File: src/rtl/psc_sched_pkg.sv
// Shared types and default widths for the prescaled timer scheduler.
package psc_sched_pkg;
  typedef enum logic [1:0] {
    IDLE = 2'd0,
    LOAD = 2'd1,
    RUN  = 2'd2,
    DONE = 2'd3
  } state_t;

  localparam int DEF_NUM_REQ = 4;
  localparam int DEF_PSC_W   = 5;
  localparam int DEF_CNT_W   = 8;
endpackage

File: src/rtl/psc_tick_core.sv
// Prescaler counter: emits one tick every psc+1 enabled cycles.
module psc_tick_core
  import psc_sched_pkg::*;
#(
  parameter int PSC_W = DEF_PSC_W
) (
  input  logic             clk,
  input  logic             reset,
  input  logic             clr,
  input  logic             en,
  input  logic [PSC_W-1:0] psc,
  output logic             tick
);

  logic [PSC_W-1:0] pcount;

  assign tick = en && (pcount == psc);

  always_ff @(posedge clk or negedge reset) begin
    if (!reset) begin
      pcount <= '0;
    end else if (clr) begin
      pcount <= '0;
    end else if (en) begin
      pcount <= tick ? '0 : pcount + 1'b1;
    end
  end

endmodule

File: src/rtl/psc_timer_sched.sv
// Round-robin scheduler sharing one prescaler tick generator among NUM_REQ
// requesters; each grant runs cnt ticks of period psc+1 and pulses done.
module psc_timer_sched
  import psc_sched_pkg::*;
#(
  parameter int NUM_REQ = DEF_NUM_REQ,
  parameter int PSC_W   = DEF_PSC_W,
  parameter int CNT_W   = DEF_CNT_W
) (
  input  logic                       clk,
  input  logic                       reset,
  input  logic [NUM_REQ-1:0]         req,
  input  logic [NUM_REQ*PSC_W-1:0]   req_psc,
  input  logic [NUM_REQ*CNT_W-1:0]   req_cnt,
  output logic [NUM_REQ-1:0]         gnt,
  output logic [NUM_REQ-1:0]         done,
  output logic                       busy,
  output logic [$clog2(NUM_REQ)-1:0] active_id,
  output logic                       tick
);

  localparam int ID_W = $clog2(NUM_REQ);

  state_t           state, state_nxt;
  logic [ID_W-1:0]  rr_ptr, active_id_q, win, id_inc;
  logic             found, aborted, tick_i;
  logic [PSC_W-1:0] psc_q;
  logic [CNT_W-1:0] cnt_q, remain;
  logic [NUM_REQ-1:0] onehot;

  logic [PSC_W-1:0] psc_arr [NUM_REQ];
  logic [CNT_W-1:0] cnt_arr [NUM_REQ];

  for (genvar i = 0; i < NUM_REQ; i++) begin : g_unpack
    assign psc_arr[i] = req_psc[i*PSC_W +: PSC_W];
    assign cnt_arr[i] = req_cnt[i*CNT_W +: CNT_W];
  end

  // Arbiter: first requester at or above rr_ptr, wrapping around.
  always_comb begin
    int idx;
    found = 1'b0;
    win   = '0;
    idx   = 0;
    for (int k = 0; k < NUM_REQ; k++) begin
      idx = int'(rr_ptr) + k;
      if (idx >= NUM_REQ) idx = idx - NUM_REQ;
      if (!found && req[ID_W'(idx)]) begin
        found = 1'b1;
        win   = ID_W'(idx);
      end
    end
  end

  assign aborted = !req[active_id_q];
  assign id_inc  = (active_id_q == ID_W'(NUM_REQ-1)) ? '0 : active_id_q + 1'b1;

  always_ff @(posedge clk or negedge reset) begin
    if (!reset) state <= IDLE;
    else        state <= state_nxt;
  end

  always_comb begin
    state_nxt = state;
    case (state)
      IDLE: if (found) state_nxt = LOAD;
      LOAD: begin
        if (aborted)           state_nxt = IDLE;
        else if (cnt_q == '0)  state_nxt = DONE;
        else                   state_nxt = RUN;
      end
      RUN: begin
        if (aborted)                                state_nxt = IDLE;
        else if (tick_i && remain == CNT_W'(1))     state_nxt = DONE;
      end
      DONE:    state_nxt = IDLE;
      default: state_nxt = IDLE;
    endcase
  end

  // Grant latch, remaining-tick counter and fairness pointer.
  always_ff @(posedge clk or negedge reset) begin
    if (!reset) begin
      active_id_q <= '0;
      psc_q       <= '0;
      cnt_q       <= '0;
      remain      <= '0;
      rr_ptr      <= '0;
    end else begin
      case (state)
        IDLE: begin
          if (found) begin
            active_id_q <= win;
            psc_q       <= psc_arr[win];
            cnt_q       <= cnt_arr[win];
          end
        end
        LOAD: remain <= cnt_q;
        RUN: begin
          // The final tick leaves remain at 1 rather than wrapping to 0.
          if (tick_i && remain != CNT_W'(1)) remain <= remain - 1'b1;
        end
        default: ;
      endcase
      if (state == DONE || ((state == LOAD || state == RUN) && aborted))
        rr_ptr <= id_inc;
    end
  end

  psc_tick_core #(
    .PSC_W (PSC_W)
  ) u_tick (
    .clk   (clk),
    .reset (reset),
    .clr   (state == LOAD),
    .en    (state == RUN),
    .psc   (psc_q),
    .tick  (tick_i)
  );

  assign onehot    = NUM_REQ'(1) << active_id_q;
  assign gnt       = (state == LOAD || state == RUN) ? onehot : '0;
  assign done      = (state == DONE) ? onehot : '0;
  assign busy      = (state != IDLE);
  assign active_id = active_id_q;
  assign tick      = tick_i;

endmodule

File: config.mk
export PLATFORM = ihp-sg13g2
export DESIGN_NAME = psc_timer_sched
export DESIGN_NICKNAME = d
export VERILOG_FILES = /design/src/rtl/psc_sched_pkg.sv /design/src/rtl/psc_tick_core.sv /design/src/rtl/psc_timer_sched.sv
export SDC_FILE = /design/constraint.sdc
export NUM_CORES = 1
export LEC_CHECK = 0
export ABC_AREA = 0
export BUFFER_PORTS_ARGS = -buffer_cell sg13g2_buf_1
export CORE_MARGIN = 20
export CORE_UTILIZATION = 40
export CTS_BUF_LIST = sg13g2_buf_8
export CTS_CLUSTER_SIZE = 5
export DETAILED_ROUTE_END_ITERATION = 8
export PLACE_DENSITY_LB_ADDON = 0.25
export SLEW_MARGIN = 20
export SYNTH_ARGS = -nofsm -noshare
export SYNTH_HDL_FRONTEND = slang
export SYNTH_SLANG_ARGS = --single-unit
File: constraint.sdc
create_clock -name clk -period 1.8 [get_ports clk]
set_clock_uncertainty 0.2 [all_clocks]
set_input_delay 0.36 -clock clk [delete_from_list [all_inputs] [get_ports clk]]
set_output_delay 0.36 -clock clk [all_outputs]
set_load 0.01 [all_outputs]
==> run summary, run 1 <==
Fill count: 655
Clock-pin slew on the worst setup and hold paths: 20 ps
PostCTS Resize Cnt: 0
Max_slew headroom: 89.6%
Clock network power share: 15.1%
Hold Path Class: reg2reg
First-pass GRT wire length: 15800 µm
Final hold viol count: 0
PortBufs: 69
Vias per std cell: 5.96
DRT iter0 DRCs: 176
Reg area: 1570 µm²
Root buffer cell: buf_8
CP max FO: 6
Die X: 147 µm
Pin count of the biggest net entering global routing: 9
Via count: 2579
Register bit total from synthesis: 32
CTS max path bufs: 2
Syn Nets: 394
Mean Syn Cell Area: 13.7 µm²
Final net count: 493
Max-fanout violation count: 0
Number of post-CTS setup repair buffers: 0
RSZ-0062 raised after global routing: false
Worst IR Drop VDD: 5500 µV
Metal4 Wirelength: 103 µm
Critical Path Max Stage Delay: 230 ps
Cell repeated most along the worst path: inv_1
Metal3 WL: 4980 µm
Sw frac: 33.2%
Layout cell share with drive strength beyond 1: 4.39%
GR Overflow Total: 0
I/O Pins: 70
Combinational Power Share: 40.8%
Fin. max-slew vios: 0
Crit path arrival time: 1110 ps
Mapped Area: 4610 µm²
WP data required: 1240 ps
Wire per inst: 23.2 µm
DRC Markers: 0
Metal2 wire length: 4970 µm
Post-Syn Instances: 336
Sequential share of power: 44.1%
Worst setup margin: 130 ps
Pwr Density: 681 nW/µm²
Clk Latency, worst-skew pair: 170 ps
Worst-Margin Slew: 261 ps
H-tree level count: 3
# setup viols final: 0
Crit path launch type: flop
Vias in the first global route: 2713
Status: finished clean
Die area: 21700 µm²
CTS sink count: 32
Antenna diode count: 0
Achievable Freq: 599 MHz
NetSw: 1.23 mW
CTS tree: done
RD Place Congestion: 0.577
Num CTS Buffers: 9
Area of the multi-input gates: 2640 µm²
Fin crit period: 1670 ps
Routed Antenna Nets: 0
Hpwl dp: 8280 µm
Placement row count: 27
Pre-CTS setup slack: 101 ps
Total Wirelength: 10100 µm
Pleak: 369 nW
Synth Flop Type: dfrbpq_1
Setup crit end kind: primary output
Initial core utilization: 42.2%
Initial antenna violation count: 0
Synthesis Warnings: 1
Highest routed metal layer: Metal4
Setup_tns: 0 ps
Post-synthesis sequential area ratio: 34.0%
Total of max-cap violations: 0
Core area: 10900 µm²
Synth cell types: 31
DIE HEIGHT: 147 µm
All-Layer GR Usage: 6.44%
Ratio of final minimum period to clock period: 92.8%
Int Pwr: 2.47 mW
Area growth syn-to-layout: 17.8%
CP max stage cell: dfrbpq_1
Hold Buf Count CTS: 0
WP buf/inv: 3
TAP cells: 0
Critical path cell sequence: inv_1 > nor2_1 > nand3_1 > inv_1 > buf_1
Delay-heaviest family, CP: simple AND/OR/NAND/NOR gates
First-pass DRT Iterations: 4
Worst setup path class: reg2out
-- metrics by stage --
stage | total power, mW | hold WS, ps | util (%) | std cells | instance area (µm²)
after global routing | 3.93 | 138 | 49.7 | 433 | 5430
after detailed placement | 3.14 | 107 | 47.8 | 424 | 5220
final | 3.70 | 109 | 49.7 | 433 | 5430
after floorplan | 2.77 | 87.8 | - | 336 | 4610
after CTS | 3.71 | 114 | 49.7 | 433 | 5430
after global placement | 3.11 | 111 | 47.8 | 424 | 5220
-- cells in the final DEF (no fill, tap or decap), types with 6 or more instances in the layout --
cell and n:
buf_1 104, o21ai_1 44, inv_1 33, dfrbpq_1 32
a21o_1 28, nand3_1 24, nand2_1 24, or3_1 24
nor2_1 16, mux2_1 13, a21oi_1 13, buf_8 9
nor4_1 8, a22oi_1 7, xor2_1 6, buf_2 6
-- cell families (layout without fill, tap and decap cells) --
group           after synthesis  in the layout  share of synthesized area (%)
xor+xnor                     10             10                           3.15
buf+inv                      57            154                           8.74
simple gates                130            130                           27.3
mux                          14             14                           5.94
compound gates               93             93                           20.9
flops                        32             32                           34.0
-- area by class of cell --
class	count	share of cell area (%)
timing repair buffer	111	15.2
sequential	32	28.9
multi-input combinational	247	48.6
inverter	34	3.44
clock buffer	9	3.91
-- per-layer routing --
layer   GRT usage (%)  up-vias
Metal1              -     1393
Metal2           14.9     1161
Metal4              0        0
Metal3           11.3       25
Metal5              0        -
-- registers in the layout, summed over array words and instances, names as in the netlist --
register	count
psc_q	5
active_id	2
u_tick.pcount	5
rr_ptr	2
cnt_q	8
remain	8
state	2
-- synth_stat cells, types with 6 or more instances --
| cell | count | share of area (%) |
|---|---|---|
| o21ai_1 | 44 | 8.7 |
| inv_1 | 33 | 3.9 |
| dfrbpq_1 | 32 | 34 |
| a21o_1 | 28 | 7.7 |
| nand2_1 | 24 | 3.8 |
| nand3_1 | 24 | 4.7 |
| or3_1 | 24 | 6.6 |
| nor2_1 | 16 | 2.5 |
| a21oi_1 | 13 | 2.6 |
| mux2_1 | 13 | 5.1 |
| buf_1 | 12 | 1.9 |
| buf_2 | 9 | 1.8 |
| nor4_1 | 8 | 1.9 |
| a22oi_1 | 7 | 1.6 |
| xor2_1 | 6 | 1.9 |
-- final timing paths --
| check | from | end | slack [ps] | cells after the start |
|---|---|---|---|---|
| max | state[1]$_DFFE_PN0P_ | tick | 130 | 5 |
| min | psc_q[0]$_DFFE_PN0P_ | psc_q[0]$_DFFE_PN0P_ | 110 | 2 |
| max reg2reg | rr_ptr[1]$_DFFE_PN0P_ | cnt_q[4]$_DFFE_PN0P_ | 340 | 7 |
| min reg2reg | psc_q[0]$_DFFE_PN0P_ | psc_q[0]$_DFFE_PN0P_ | 110 | 2 |
| max in group asynchronous | reset | psc_q[4]$_DFFE_PN0P_ | 720 | 3 |
| min in group asynchronous | reset | rr_ptr[0]$_DFFE_PN0P_ | 270 | 1 |
-- tightest hold or removal path: stages, from the launching register on --
cell,delay (ps)
dfrbpq_1,180
nand2_1,40
nand3_1,50
-- power groups by stage --
stage,clock network (mW),registers [mW],logic [mW]
6_report,0.559,1.63,1.51
5_1_grt,0.597,1.66,1.67
4_1_cts,0.570,1.63,1.51
3_5_place_dp,0,1.64,1.51
3_3_place_gp,0,1.63,1.48
2_1_floorplan,0,1.55,1.22
Note: power is estimated with default switching activity, not from simulation.
==> inputs of run 2 (changes only) <==
--- a/config.mk
+++ b/config.mk
@@ -5,7 +5,7 @@
 export SDC_FILE = /design/constraint.sdc
 export NUM_CORES = 1
 export LEC_CHECK = 0
-export ABC_AREA = 0
+export ABC_AREA = 1
 export BUFFER_PORTS_ARGS = -buffer_cell sg13g2_buf_1
 export CORE_MARGIN = 20
 export CORE_UTILIZATION = 40
==> run 2 against run 1 <==
Register-to-register slack got worse by 130 ps. Final area fell by 3.8%. Fmax rose by 5.0%. Sequential cell count did not move. Highest routed layer is now Metal5. Clock power fell by 1%. Critical endpoint unchanged. Sequential share of layout area rose by 1.2 points. Clock-buffer cell count did not move. Combinational power rose by 46%. Sequential power rose by 3%. Largest power group is now combinational cells. Synthesized cell count rose by 8.3%.
==> run summary, run 2 <==
Status: finished clean
Layout cell share with drive strength beyond 1: 7.49% (+3.1 points)
Initial antenna violation count: 0 (unchanged)
Sequential share of power: 37.8% (-6.3 points)
Achievable Freq: 628 MHz (+5.0%)
Most frequent cells in the layout: buf_1, nand2_1, inv_1, nor2_1, nand3_1
Crit path arrival time: 1030 ps (-80 ps)
Multiplexer area fraction after synthesis: 0% (-5.9 points)
Vias per std cell: 5.24 (-12%)
Post-route non-filler standard cell count: 454 (+4.8%)
Fin. max-slew vios: 0 (unchanged)
Max-fanout violation count: 0 (unchanged)
Design Area, Final: 5220 µm² (-3.8%)
Num CTS Buffers: 9 (unchanged)
Die X: 146 µm (-0.75%)
Int Pwr: 2.78 mW (+13%)
Via count: 2378 (-7.8%)
Mean Syn Cell Area: 12.4 µm² (-9.6%)
Worst setup margin: 209 ps (+78.9 ps)
Metal3 WL: 4240 µm (-15%)
Syn Nets: 422 (+7.1%)
Pwr Density: 850 nW/µm² (+25%)
Hpwl dp: 7680 µm (-7.3%)
Setup_tns: 0 ps (unchanged)
Combinational Power Share: 49.8% (+9.0 points)
TAP cells: 0 (unchanged)
GR Overflow Total: 0 (unchanged)
Hold Buf Count CTS: 0 (unchanged)
Pre-CTS setup slack: 44.3 ps (-57.0 ps)
Sw frac: 37.4% (+4.2 points)
Worst setup path class: reg2out
Largest family of logic cells by synthesized area: simple AND/OR/NAND/NOR gates
Clock network power share: 12.4% (-2.7 points)
Synth cell types: 28 (-9.7%)
H-tree level count: 3 (unchanged)
Cell accounting for the most synthesized area: dfrbpq_1
PortBufs: 69 (unchanged)
Metal2 wire length: 4690 µm (-5.8%)
NetSw: 1.66 mW (+35%)
DRC Markers: 0 (unchanged)
CTS tree: done
Total Power: 4.44 mW (+20%)
Area growth syn-to-layout: 15.6%
CTS sink count: 32 (unchanged)
# setup viols final: 0 (unchanged)
Fin crit period: 1590 ps (-78.9 ps)
Mapped Area: 4520 µm² (-2.0%)
Wire per inst: 19.9 µm (-14%)
Dpl cells: 445 (+5.0%)
I/O Pins: 70 (unchanged)
CP max stage cell: dfrbpq_1
Most common cell after layout, fill and taps aside: buf_1
Post-synthesis sequential area ratio: 34.7% (+0.71 points)
Post-synthesis compound-gate area fraction: 8.64% (-12 points)
All-Layer GR Usage: 6.04% (-0.40 points)
Pin count of the biggest net entering global routing: 9 (unchanged)
First-pass GRT wire length: 14900 µm (-5.9%)
PostCTS Resize Cnt: 0 (unchanged)
Xor and xnor area share after synthesis: 3.21% (+0.066 points)
Simple-gate share of the synthesized area: 41.0% (+14 points)
Post-Syn Instances: 364 (+8.3%)
Clock-pin slew on the worst setup and hold paths: 20 ps (about the same)
Routed Antenna Nets: 0 (unchanged)
Total Wirelength: 9050 µm (-10%)
DIE HEIGHT: 146 µm (-0.75%)
Fill count: 705 (+7.6%)
Post-DP Area: 5000 µm² (-4.2%)
Vias in the first global route: 2611 (-3.8%)
RSZ-0062 raised after global routing: false
Worst-Margin Slew: 298 ps (+37.2 ps)
Total of max-cap violations: 0 (unchanged)
Die area: 21400 µm² (-1.5%)
Synth Flop Type: dfrbpq_1
Worst IR Drop VDD: 8470 µV (+54%)
Critical Path Max Stage Delay: 210 ps (-20 ps)
RD Place Congestion: 0.534 (-7.4%)
Register bit total from synthesis: 32 (unchanged)
Pleak: 365 nW (-1.1%)
Critical path cell sequence: inv_1 > nand2_1 > nand3_1 > nor4_2 > inv_1 > nor2_1 > buf_1
Largest registers: cnt_q x8, remain x8
CTS max path bufs: 2 (unchanged)
Setup crit end kind: primary output
Final hold viol count: 0 (unchanged)
Top-count cell post-synth: nand2_1
Placement row count: 27 (unchanged)
Cell repeated most along the worst path: inv_1
Metal4 Wirelength: 90 µm (-13%)
Antenna diode count: 0 (unchanged)
Root buffer cell: buf_8
First-pass DRT Iterations: 4 (unchanged)
Synthesis Warnings: 1 (unchanged)
WP data required: 1240 ps (about the same)
Core area: 10800 µm² (-0.90%)
Max_slew headroom: 88.1% (-1.5 points)
Crit path launch type: flop
CP max FO: 4 (-2)
Post-synth top cells: nand2_1, inv_1, nor2_1
Number of post-CTS setup repair buffers: 0 (unchanged)
Clk Latency, worst-skew pair: 170 ps (about the same)
Yosys top cell area share: 34.7% (+0.71 points)
Ratio of final minimum period to clock period: 88.4% (-4.4 points)
Top cells by area, synth: dfrbpq_1, nand2_1, nand3_1, nand2b_1, inv_1
Initial core utilization: 41.7% (-0.49 points)
Hold Path Class: reg2reg
DRT iter0 DRCs: 105 (-40%)
Final net count: 514 (+4.3%)
## run 2: worst max-delay path: cells and delay by family, from the launching register on
kind / cells / cell delay (ps)
buffers and inverters: 3 / 280
DFF: 1 / 210
and+or+nand+nor: 4 / 370
## run 2: final timing paths
kind / from / to / slack [ps] / depth (start not counted)
hold / removal: cnt_q[2]$_DFFE_PN0P_ / cnt_q[2]$_DFFE_PN0P_ / 100 / 2
setup reg to reg: rr_ptr[0]$_DFFE_PN0P_ / psc_q[2]$_DFFE_PN0P_ / 210 / 12
max in group asynchronous: reset / active_id[0]$_DFFE_PN0P_ / 780 / 2
min in group asynchronous: reset / remain[6]$_DFFE_PN0P_ / 330 / 1
hold reg to reg: cnt_q[2]$_DFFE_PN0P_ / cnt_q[2]$_DFFE_PN0P_ / 100 / 2
setup / recovery: u_tick.pcount[1]$_DFFE_PN0P_ / tick / 210 / 7
## run 2: per-layer routing
metal   track usage (%)  share of wire (%)
Metal2             14.6                 52
Metal3             10.1                 47
Metal4                0               0.99
Metal5                0               0.34
## run 2: kinds of logic after synthesis
group | after synthesis
flip-flops | 32
buffers and inverters | 67
XOR/XNOR | 10
AO/OA/AOI/OAI | 40
AND/OR/NAND/NOR | 215
## run 2: cell type report
cell class,instances,area (µm²),share of cell area [%]
multi-input cells,265,2400,45.9
repair buffers,92,720,13.8
flip-flops and latches,32,1570,30.1
clock buffers,9,212,4.07
inverters,56,321,6.15
## run 2: power by group through the flow
stage	clock network [mW]	logic, mW	registers [mW]
finish	0.551	2.21	1.68
global route	0.590	2.52	1.71
CTS	0.564	2.22	1.68
detailed placement	0	2.22	1.69
global placement	0	2.18	1.69
floorplan	0	1.92	1.61
## run 2: stage by stage
stage               hold slack, ps  util, %
floorplan                     71.4        -
global placement              88.1     46.2
detailed placement             101     46.2
CTS                            109     48.1
global route                   124     48.2
finish                         103     48.2
==> inputs of run 3 (changes only) <==
--- a/config.mk
+++ b/config.mk
@@ -9,7 +9,7 @@
 export BUFFER_PORTS_ARGS = -buffer_cell sg13g2_buf_1
 export CORE_MARGIN = 20
 export CORE_UTILIZATION = 40
-export CTS_BUF_LIST = sg13g2_buf_8
+export CTS_BUF_LIST = sg13g2_buf_2 sg13g2_buf_4 sg13g2_buf_8
 export CTS_CLUSTER_SIZE = 5
 export DETAILED_ROUTE_END_ITERATION = 8
 export PLACE_DENSITY_LB_ADDON = 0.25
==> constraint.sdc (replaced) <==
create_clock -name clk -period 1.75 [get_ports clk]
set_clock_uncertainty 0.2 [all_clocks]
set_input_delay 0.35 -clock clk [delete_from_list [all_inputs] [get_ports clk]]
set_output_delay 0.35 -clock clk [all_outputs]
set_load 0.01 [all_outputs]
==> run 3 against run 2 <==
Sequential power grew 3%. Die area stayed put. Power up 1.6%. Combinational power rose by 9.5%. Worst hold slack better by 0.79 ps. Register-to-register slack lost 50 ps. Core utilization shrank 0.067 points. Final cell count up 0.66%. Non-clock buffer count up 3. Final area shrank 0.14%. Critical path depth fell by 1. Global-route usage up 0.061 points. Critical path type unchanged.
==> run summary, run 3 (synthesized netlist as in run 2, its figures left out) <==
Status: finished clean
Via count: 2426 (+2.0%)
Achievable Freq: 611 MHz
Total of max-cap violations: 0 (unchanged)
Clock-pin slew on the worst setup and hold paths: 40 ps (+20 ps)
Vias per std cell: 5.31 (+1.3%)
Pin count of the biggest net entering global routing: 9 (unchanged)
Worst IR Drop VDD: 9010 µV (+6.4%)
H-tree level count: 3 (unchanged)
Clk Latency, worst-skew pair: 220 ps (+50 ps)
Largest registers: cnt_q x8, remain x8
WP data required: 1200 ps (-40 ps)
Die area: 21400 µm² (unchanged)
Root buffer cell: buf_4
RSZ-0062 raised after global routing: false
First-pass GRT wire length: 15100 µm (+1.5%)
Crit path launch type: flop
PortBufs: 69 (unchanged)
Sequential share of power: 38.4% (+0.6 points)
Fin util: 48.2% (-0.067 points)
Initial core utilization: 41.7% (unchanged)
Hpwl dp: 7690 µm (+0.12%)
CTS sink count: 32 (unchanged)
TAP cells: 0 (unchanged)
Post-DP Area: 5050 µm² (+1.1%)
Most frequent cells in the layout: buf_1, nand2_1, inv_1, nor2_1, nand3_1
Placement row count: 27 (unchanged)
GR Overflow Total: 0 (unchanged)
Metal4 Wirelength: 126 µm (+40%)
Max-fanout violation count: 0 (unchanged)
Area growth syn-to-layout: 15.5%
Ratio of final minimum period to clock period: 93.5%
Most common cell after layout, fill and taps aside: buf_1
Final net count: 517 (+0.58%)
Clock network power share: 8.0% (-4.4 points)
Routed Antenna Nets: 0 (unchanged)
Pleak: 365 nW (about the same)
Crit path arrival time: 1090 ps (+60 ps)
Initial antenna violation count: 0 (unchanged)
Setup crit end kind: primary output
Fin crit period: 1640 ps
Highest routed metal layer: Metal4
NetSw: 1.73 mW (+4.4%)
Design Area, Final: 5210 µm² (-0.14%)
Worst-Margin Slew: 283 ps (-15.9 ps)
Max_slew headroom: 88.7% (+0.63 points)
CTS tree: done
All-Layer GR Usage: 6.10% (+0.061 points)
Worst setup path class: reg2out
Sw frac: 38.4% (+1.0 points)
Wire per inst: 20.2 µm (+1.5%)
CP max FO: 4 (unchanged)
RD Place Congestion: 0.533 (-0.26%)
Fin. max-slew vios: 0 (unchanged)
Fill count: 704 (-0.14%)
First-pass DRT Iterations: 4 (unchanged)
DRC Markers: 0 (unchanged)
Number of post-CTS setup repair buffers: 0 (unchanged)
I/O Pins: 70 (unchanged)
# setup viols final: 0 (unchanged)
Metal3 WL: 4320 µm (+1.7%)
Die X: 146 µm (unchanged)
Num CTS Buffers: 9 (unchanged)
Layout cell share with drive strength beyond 1: 9.19% (+1.7 points)
Final hold viol count: 0 (unchanged)
DRT iter0 DRCs: 98 (-6.7%)
CTS max path bufs: 2 (unchanged)
Setup_tns: 0 ps (unchanged)
Core area: 10800 µm² (unchanged)
Total Wirelength: 9240 µm (+2.1%)
DIE HEIGHT: 146 µm (unchanged)
Antenna diode count: 0 (unchanged)
Int Pwr: 2.78 mW (-0.11%)
Pwr Density: 865 nW/µm² (+1.7%)
Metal2 wire length: 4800 µm (+2.5%)
Vias in the first global route: 2591 (-0.77%)
Combinational Power Share: 53.7% (+3.9 points)
Hold Path Class: reg2reg
-- run 3: cell count changes in the layout (fill, tap and decap cells not counted) --
| cell | delta |
|---|---|
| nor2_2 | +3 |
| a21oi_2 | +1 |
| inv_2 | +1 |
| buf_4 | +9 |
| buf_8 | -7 |
| inv_1 | -1 |
| a21oi_1 | -1 |
| nor2_1 | -3 |
| buf_2 | +1 |
-- run 3: final cells by class --
type,instances,area [µm²],share of cell area (%)
Multi-Input combinational cell,265,2410,46.3
Sequential cell,32,1570,30.1
Timing Repair Buffer,95,777,14.9
Inverter,56,323,6.19
Clock buffer,9,131,2.51
-- run 3: layer usage --
metal | GRT usage, % | vias up
Metal1 | - | 1365
Metal4 | 0 | 0
Metal3 | 10.4 | 29
Metal5 | 0 | -
Metal2 | 14.4 | 1032
-- run 3: power by group through the flow --
stage | Sequential (mW) | Clock [mW] | Combinational [mW]
after detailed placement | 1.74 | 0 | 2.39
after CTS | 1.73 | 0.369 | 2.41
after global placement | 1.74 | 0 | 2.35
final | 1.73 | 0.359 | 2.42
after floorplan | 1.66 | 0 | 1.97
after global routing | 1.76 | 0.399 | 2.74
-- run 3: worst paths after layout --
check | from | endpoint | slack, ps | cells past startpoint
hold reg to reg | cnt_q[2]$_DFFE_PN0P_ | cnt_q[2]$_DFFE_PN0P_ | 100 | 2
min in group asynchronous | reset | state[0]$_DFFE_PN0P_ | 270 | 1
max in group asynchronous | reset | psc_q[3]$_DFFE_PN0P_ | 780 | 2
setup / recovery | u_tick.pcount[2]$_DFFE_PN0P_ | tick | 110 | 6
setup reg to reg | rr_ptr[0]$_DFFE_PN0P_ | cnt_q[3]$_DFFE_PN0P_ | 160 | 12
hold / removal | cnt_q[2]$_DFFE_PN0P_ | cnt_q[2]$_DFFE_PN0P_ | 100 | 2
-- run 3: critical path: stages (launching register included) --
cell and delay (ps):
dfrbpq_1 220, xnor2_1 110, nand3_1 120, nor4_2 150, inv_2 70, nor2_1 80, buf_1 120
-- run 3: stage by stage --
step	power (mW)	hold slack [ps]	setup slack [ps]	cells
3_3_place_gp	4.09	96.9	-8.83	448
2_1_floorplan	3.63	71.4	212	364
5_1_grt	4.90	141	4.60	457
6_report	4.51	104	114	457
3_5_place_dp	4.14	96.3	-61.6	448
4_1_cts	4.51	109	11.3	457
-- run 3: timing repair --
item | CTS | global route
endpoints found under the setup margin | 0 | 17
hold buffers | 0 | 0
resized for setup | 0 | 8
